<file path="src/rtl/color_classify_pkg.sv">
// Shared widths, window record and channel-slice helpers for the colour window classifier.
package color_classify_pkg;

  localparam int R_W_DEF   = 5;
  localparam int G_W_DEF   = 6;
  localparam int B_W_DEF   = 5;
  localparam int PIX_W_DEF = R_W_DEF + G_W_DEF + B_W_DEF;

  typedef struct packed {
    logic                 en;
    logic [PIX_W_DEF-1:0] lo;
    logic [PIX_W_DEF-1:0] hi;
  } window_t;

  // Index width for n classes; never below 1 so a 2-class build still has a port bit.
  function automatic int cls_width(input int n);
    int w;
    w = 1;
    while ((1 << w) < n) w++;
    return w;
  endfunction

  // Pixels are packed {R,G,B} with R in the most significant bits.
  function automatic int r_lsb(input int g_w, input int b_w);
    return g_w + b_w;
  endfunction

  function automatic int g_lsb(input int b_w);
    return b_w;
  endfunction

  function automatic int b_lsb();
    return 0;
  endfunction

endpackage

</file>
<file path="src/rtl/color_window_match.sv">
// One colour window: stage 1 registers per-channel range compares, stage 2 registers their AND.
module color_window_match
  import color_classify_pkg::*;
#(
  parameter int R_W = R_W_DEF,
  parameter int G_W = G_W_DEF,
  parameter int B_W = B_W_DEF,
  localparam int PIX_W = R_W + G_W + B_W
) (
  input  logic             clk,
  input  logic             rst,
  input  logic [PIX_W-1:0] pixel,
  input  logic [PIX_W-1:0] lo,
  input  logic [PIX_W-1:0] hi,
  input  logic             en,
  input  logic             qual,
  output logic             hit
);

  localparam int RL = r_lsb(G_W, B_W);
  localparam int GL = g_lsb(B_W);
  localparam int BL = b_lsb();

  logic [2:0] ok_d, ok_q;
  logic       hit_d, hit_q;

  // A window with lo > hi on any channel fails its compare and so never matches.
  always_comb begin
    ok_d[2] = (pixel[RL +: R_W] >= lo[RL +: R_W]) && (pixel[RL +: R_W] <= hi[RL +: R_W]);
    ok_d[1] = (pixel[GL +: G_W] >= lo[GL +: G_W]) && (pixel[GL +: G_W] <= hi[GL +: G_W]);
    ok_d[0] = (pixel[BL +: B_W] >= lo[BL +: B_W]) && (pixel[BL +: B_W] <= hi[BL +: B_W]);
    if (!(en && qual)) ok_d = '0;
    hit_d = &ok_q;
  end

  always_ff @(posedge clk) begin
    if (rst) begin
      ok_q  <= '0;
      hit_q <= 1'b0;
    end else begin
      ok_q  <= ok_d;
      hit_q <= hit_d;
    end
  end

  assign hit = hit_q;

endmodule

</file>
<file path="src/rtl/color_window_classifier.sv">
// Classifies each pixel against NUM_CLASSES programmable colour windows and keeps per-frame hit counts.
module color_window_classifier
  import color_classify_pkg::*;
#(
  parameter int NUM_CLASSES = 4,
  parameter int R_W   = R_W_DEF,
  parameter int G_W   = G_W_DEF,
  parameter int B_W   = B_W_DEF,
  parameter int X_W   = 10,
  parameter int Y_W   = 10,
  parameter int CNT_W = 19,
  localparam int PIX_W = R_W + G_W + B_W,
  localparam int CLS_W = cls_width(NUM_CLASSES)
) (
  input  logic                         clk,
  input  logic                         rst,
  input  logic [PIX_W-1:0]             pixel_data,
  input  logic                         pixel_valid,
  input  logic                         frame_valid,
  input  logic [X_W-1:0]               pixel_x,
  input  logic [Y_W-1:0]               pixel_y,
  input  logic                         cfg_we,
  input  logic [CLS_W-1:0]             cfg_class,
  input  logic [PIX_W-1:0]             cfg_lo,
  input  logic [PIX_W-1:0]             cfg_hi,
  input  logic                         cfg_en,
  output logic [NUM_CLASSES-1:0]       class_hit,
  output logic                         hit_any,
  output logic [CLS_W-1:0]             class_id,
  output logic [X_W-1:0]               x,
  output logic [Y_W-1:0]               y,
  output logic                         pixel_valid_out,
  output logic                         frame_valid_out,
  output logic [NUM_CLASSES*CNT_W-1:0] count_out,
  output logic                         stats_valid
);

  typedef struct packed {
    logic             en;
    logic [PIX_W-1:0] lo;
    logic [PIX_W-1:0] hi;
  } win_t;

  win_t [NUM_CLASSES-1:0] shadow_d, shadow_q, active_d, active_q;
  logic                   gap_d, gap_q, qual;
  logic                   pv_s1_d, pv_s1_q, fv_s1_d, fv_s1_q;
  logic [X_W-1:0]         x_s1_d, x_s1_q, x_d, x_q;
  logic [Y_W-1:0]         y_s1_d, y_s1_q, y_d, y_q;
  logic                   pv_out_d, pv_out_q, fv_out_d, fv_out_q;
  logic [NUM_CLASSES-1:0] class_hit_w;
  logic [NUM_CLASSES-1:0][CNT_W-1:0] acc_d, acc_q, count_d, count_q, sum;
  logic                   stats_d, stats_q, frame_end;

  // Shadow takes writes any time; active only follows shadow while no frame is running.
  // gap_q stays low after reset until an inter-frame gap, so a frame cut by reset is never counted.
  always_comb begin
    shadow_d = shadow_q;
    if (cfg_we && (int'(cfg_class) < NUM_CLASSES)) begin
      shadow_d[cfg_class].en = cfg_en;
      shadow_d[cfg_class].lo = cfg_lo;
      shadow_d[cfg_class].hi = cfg_hi;
    end
    active_d = frame_valid ? active_q : shadow_q;
    gap_d    = gap_q | ~frame_valid;
    qual     = pixel_valid & frame_valid & gap_q;
  end

  always_comb begin
    pv_s1_d  = pixel_valid;
    fv_s1_d  = frame_valid & gap_q;
    x_s1_d   = pixel_x;
    y_s1_d   = pixel_y;
    pv_out_d = pv_s1_q;
    fv_out_d = fv_s1_q;
    x_d      = x_s1_q;
    y_d      = y_s1_q;
  end

  for (genvar k = 0; k < NUM_CLASSES; k++) begin : g_cls
    color_window_match #(
      .R_W(R_W),
      .G_W(G_W),
      .B_W(B_W)
    ) u_match (
      .clk  (clk),
      .rst  (rst),
      .pixel(pixel_data),
      .lo   (active_q[k].lo),
      .hi   (active_q[k].hi),
      .en   (active_q[k].en),
      .qual (qual),
      .hit  (class_hit_w[k])
    );
  end

  always_comb begin
    class_id = '0;
    for (int k = NUM_CLASSES - 1; k >= 0; k--) begin
      if (class_hit_w[k]) class_id = CLS_W'(k);
    end
  end

  // The last pixel of a frame is still on the outputs at frame end, so its hit is folded into count_out.
  always_comb begin
    frame_end = !fv_s1_q && fv_out_q;
    sum       = '0;
    for (int k = 0; k < NUM_CLASSES; k++) begin
      sum[k] = (acc_q[k] == '1) ? acc_q[k] : acc_q[k] + CNT_W'(class_hit_w[k]);
    end
    acc_d   = frame_end ? '0 : sum;
    count_d = frame_end ? sum : count_q;
    stats_d = frame_end;
  end

  always_ff @(posedge clk) begin
    if (rst) begin
      shadow_q <= '0;
      active_q <= '0;
      gap_q    <= 1'b0;
      pv_s1_q  <= 1'b0;
      fv_s1_q  <= 1'b0;
      x_s1_q   <= '0;
      y_s1_q   <= '0;
      pv_out_q <= 1'b0;
      fv_out_q <= 1'b0;
      x_q      <= '0;
      y_q      <= '0;
      acc_q    <= '0;
      count_q  <= '0;
      stats_q  <= 1'b0;
    end else begin
      shadow_q <= shadow_d;
      active_q <= active_d;
      gap_q    <= gap_d;
      pv_s1_q  <= pv_s1_d;
      fv_s1_q  <= fv_s1_d;
      x_s1_q   <= x_s1_d;
      y_s1_q   <= y_s1_d;
      pv_out_q <= pv_out_d;
      fv_out_q <= fv_out_d;
      x_q      <= x_d;
      y_q      <= y_d;
      acc_q    <= acc_d;
      count_q  <= count_d;
      stats_q  <= stats_d;
    end
  end

  assign class_hit       = class_hit_w;
  assign hit_any         = |class_hit_w;
  assign x               = x_q;
  assign y               = y_q;
  assign pixel_valid_out = pv_out_q;
  assign frame_valid_out = fv_out_q;
  assign count_out       = count_q;
  assign stats_valid     = stats_q;

endmodule

</file>
<file path="config.mk">
export PLATFORM = asap7
export DESIGN_NAME = color_window_classifier
export DESIGN_NICKNAME = d
export VERILOG_FILES = /design/src/rtl/color_classify_pkg.sv /design/src/rtl/color_window_match.sv /design/src/rtl/color_window_classifier.sv
export SDC_FILE = /design/constraint.sdc
export NUM_CORES = 1
export LEC_CHECK = 0
export ABC_AREA = 1
export ABC_CLOCK_PERIOD_IN_PS = 260
export BUFFER_PORTS_ARGS = -buffer_cell BUFx2_ASAP7_75t_R
export CAP_MARGIN = 40
export CORE_ASPECT_RATIO = 2
export CORE_UTILIZATION = 39
export CORNER = TC
export CTS_CLUSTER_DIAMETER = 15
export DETAILED_ROUTE_END_ITERATION = 10
export HOLD_SLACK_MARGIN = 12.0
export PLACE_DENSITY = 0.59
export SYNTH_ARGS = -nofsm -noshare
export SYNTH_HDL_FRONTEND = slang
export SYNTH_SLANG_ARGS = --single-unit
</file>
<file path="constraint.sdc">
# times in ps, capacitances in fF
create_clock -name clk -period 260 [get_ports clk]
set_clock_uncertainty 15 [all_clocks]
set_input_delay 39 -clock clk [delete_from_list [all_inputs] [get_ports clk]]
set_output_delay 39 -clock clk [all_outputs]
set_load 3 [all_outputs]
</file>
==> metrics.md <==
| Metric | Value |
|---|---|
| Status | complete, but fails checks |
| Failing checks | negative setup slack |
| Nature of the critical path endpoint | output pin |
| Antenna diodes | 0 |
| Gp weighted congestion | 0.5695 |
| Post-DP Area | 336.1 µm² |
| Routed wire length | 6.694 mm |
| Via count | about 21,000 |
| HPWL after detailed placement | 4.825 mm |
| Clk Latency, worst-skew pair | 99 ps |
| Max-slew headroom | 0.4518 |
| Port buffer count | 181 |
| Hold path depth | 6 |
| Die Ht | 41.64 µm |
| F_max | roughly 3300 MHz |
| Min-delay src | frame_valid |
| R2R Path Start | acc_q[57] |
| DIE WIDTH | ~22 µm |
| Total gr overflow | 0 |
| Remaining DRCs | 0 |
| Hold_ws | 17.65 ps |
| Final count of hold timing violations | 0 |
| Leakage Power | 367.4 nW |
| M3 Use GR | 0.2067 |
| Antenna Violating Nets Remaining | 0 |
| Clock tree sinks | 478 |
| FP Rows | 146 |
| Worst Path Max Fanout | 4 |
| Worst Tran Pin Value | about 180 ps |
| Worst setup SP type | flop |
| Final core occ | 0.4848 |
| Fin. max-slew vios | 0 |
| Worst hold path type | in -> reg |
| Top cells by area, synth | DFFHQNx1 45%, OA21x2 8.7%, NAND2x1 6.7% |
| Avg Cell Area, Syn | 0.1308 µm² |
| 1st-pass router iterations | 6 |
| Ys async rst share | 0 |
| Period minus WS final | 305.7 ps |
| Area Growth Syn to Fin | 23.27% |
| Cts bufs inserted | 24 |
| Total power | about 4.3 mW |
| Vias in the first global route | 20,030 |
| Yosys reg bits | 478 |
| Hold EP | active_q[44] |
| Maximum vdd drop | 4.949 mV |
| Req. time, crit path | 206 ps |
| GR Util M4 | 0.01391 |
| Tcrit/Tclk final | 1.176 |
| Top Ports | ~180 |
| Number of library cell types mapped by synthesis | 40 |
| Mapped Nets | ~2,400 |
| M2 Track Usage GR | 0.1838 |
| Endpoints failing setup | a little over 70 |
| Synth warnings | 1 |
| Max clock buf depth | 3 |
| Pwr per Cell Area | 11,470 mW/mm² |
| Sequential share of the synthesized area | 0.4548 |
| Area leader, netlist | DFFHQNx1 |
| H-Tree Depth | 1 |
| GRT Total Usage | 0.08785 |
| R2R setup slack | -16 ps |
| Largest net degree at the start of global routing | 134 |
| DRT iter0 DRCs | around 330 |
| Crit path DAT | 252 ps |
| Placed Cells | around 2,800 |
| Worst setup margin | -45.70 ps |
| Cells on worst reg2reg path | 8 |
| Synth Instances | 2,342 |
| Starting Density | 0.3933 |
| Syn Std Cell Area | 306.4 µm² |
| Final #Nets | about 3,000 |
| Vias per inst | around 6.4 |
| Final instance area | 377.7 µm² |
| RR Endpoint | count_out[75] |
| First-pass GRT wire length | about 10 mm |
| Max-Cap Viols | 0 |
| Core ar. | 779.1 µm² |
| Top cell type's share of synthesized area | 0.4548 |
| Post-synth top flop | DFFHQNx1 |
| Layout cell share with drive strength beyond 1 | 0.4431 |
| Die area | 908.7 µm² |
| Routed length per instance | 2.058 µm |
| TritonCTS clock tree | done |
| Crit Path Category | reg -> out |
| Non-Filler Instances | 3,253 |
| CTS root buffer | BUFx8 |
| Grt peak-use layer | M3 |
| Clock transition at the registers of the reported paths | 19 ps |
| RSZ-0062 raised after global routing | yes |
[layer usage]
metal,up-vias,wire length (µm)
M1,8682,-
M2,11470,2484
M3,663,3702
M4,93,373
M5,0,133
M6,0,0
M7,-,0
[cells in the mapped netlist (18+ instances only)]
cell type and count:
AND2x2 55, AO21x1 78, AO22x1 34, AOI21x1 71, AOI22x1 36, BUFx2 123
DFFHQNx1 478, INVx1 417, NAND2x1 236, NAND3x1 18, NOR2x1 184, OA211x2 108
OA21x2 261, OAI21x1 55, OAI22x1 44
[worst max-delay path by stage]
| stage | start | endpoint | slack (ps) | cells past startpoint |
|---|---|---|---|---|
| 6_report | g_cls[0].u_match.hit | hit_any | -46 | 4 |
| 5_1_grt | g_cls[0].u_match.hit | hit_any | -64 | 4 |
| 4_1_cts | g_cls[0].u_match.hit | hit_any | -53 | 4 |
| 3_5_place_dp | acc_q[22] | count_out[29] | -16 | 7 |
| 3_3_place_gp | acc_q[22] | count_out[29] | -12 | 7 |
| 2_1_floorplan | acc_q[24] | count_out[32] | -16 | 8 |
[timing repair]
item | 4_1_cts | 5_1_grt
gates resized for setup | 46 | 46
hold buffers | 297 | 7
pin swaps | 51 | 42
setup buffers | 27 | 39
endpoints found under the setup margin | 114 | 163
hold endpoints to repair | 241 | 7
cloned | 0 | 0
[worst max-delay path, cell delays in order, from the launching register on]
cell	delay, ps
DFFHQNx1	60
BUFx3	28
INVx2	9
OR4x1	32
BUFx3	22
[through the flow]
stage	setup slack, ps	setup TNS, ps
2_1_floorplan	-15.72	-406.7
3_3_place_gp	-11.81	-280.6
3_5_place_dp	-15.61	-523.5
4_1_cts	-53.15	-474.3
5_1_grt	-63.53	-1644
6_report	-45.70	-487.3
[cells in the final DEF, fill, tap and decap left out, drive strengths merged, types with 7 or more instances in the layout]
cell type  instances
NOR2             200
AND3              16
BUF              748
OR3               14
AOI211             7
NAND3             23
OA21             261
AO21              78
OAI21             55
AO22              34
NAND2            241
OA211            108
DFFHQN           478
MAJ               11
XOR2              16
XNOR2              9
INV              435
AOI22             36
AND2              55
AOI21             71
OAI22             44
[registers in the layout (all words and copies together), names as in the netlist, 4 cells and up]
signal and flops:
acc_q 76, active_q 132, count_out 76, g_cls.u_match.hit 4, g_cls.u_match.ok_q 12, shadow_q 132, x 10, x_d 10
y 10, y_d 10
[power breakdown]
part | switching (mW) | total (mW) | leakage [nW] | internal, mW
Clock | 0.749 | 1.53 | 15.4 | 0.782
Combinational | 0.254 | 0.503 | 246 | 0.249
Sequential | 0.0390 | 2.30 | 106 | 2.26
Total | 1.04 | 4.33 | 367 | 3.29
[cells by family after synthesis]
| group | share of synthesized area |
|---|---|
| xor+xnor | 0.01332 |
| flops | 0.4548 |
| fa+ha+maj | 0.004710 |
| buf+inv | 0.09535 |
| simple gates | 0.1744 |
| compound gates | 0.2574 |
[area by class of cell]
class,instances,area (µm²)
clock buffers,35,9.521
multi-input cells,1300,141.5
inverters,428,19.38
fillers,3883,401.4
clock inverters,7,0.5686
well taps,292,8.515
flip-flops and latches,478,139.4
repair buffers,713,58.83
No activity file was read; power rests on OpenSTA's default activity.
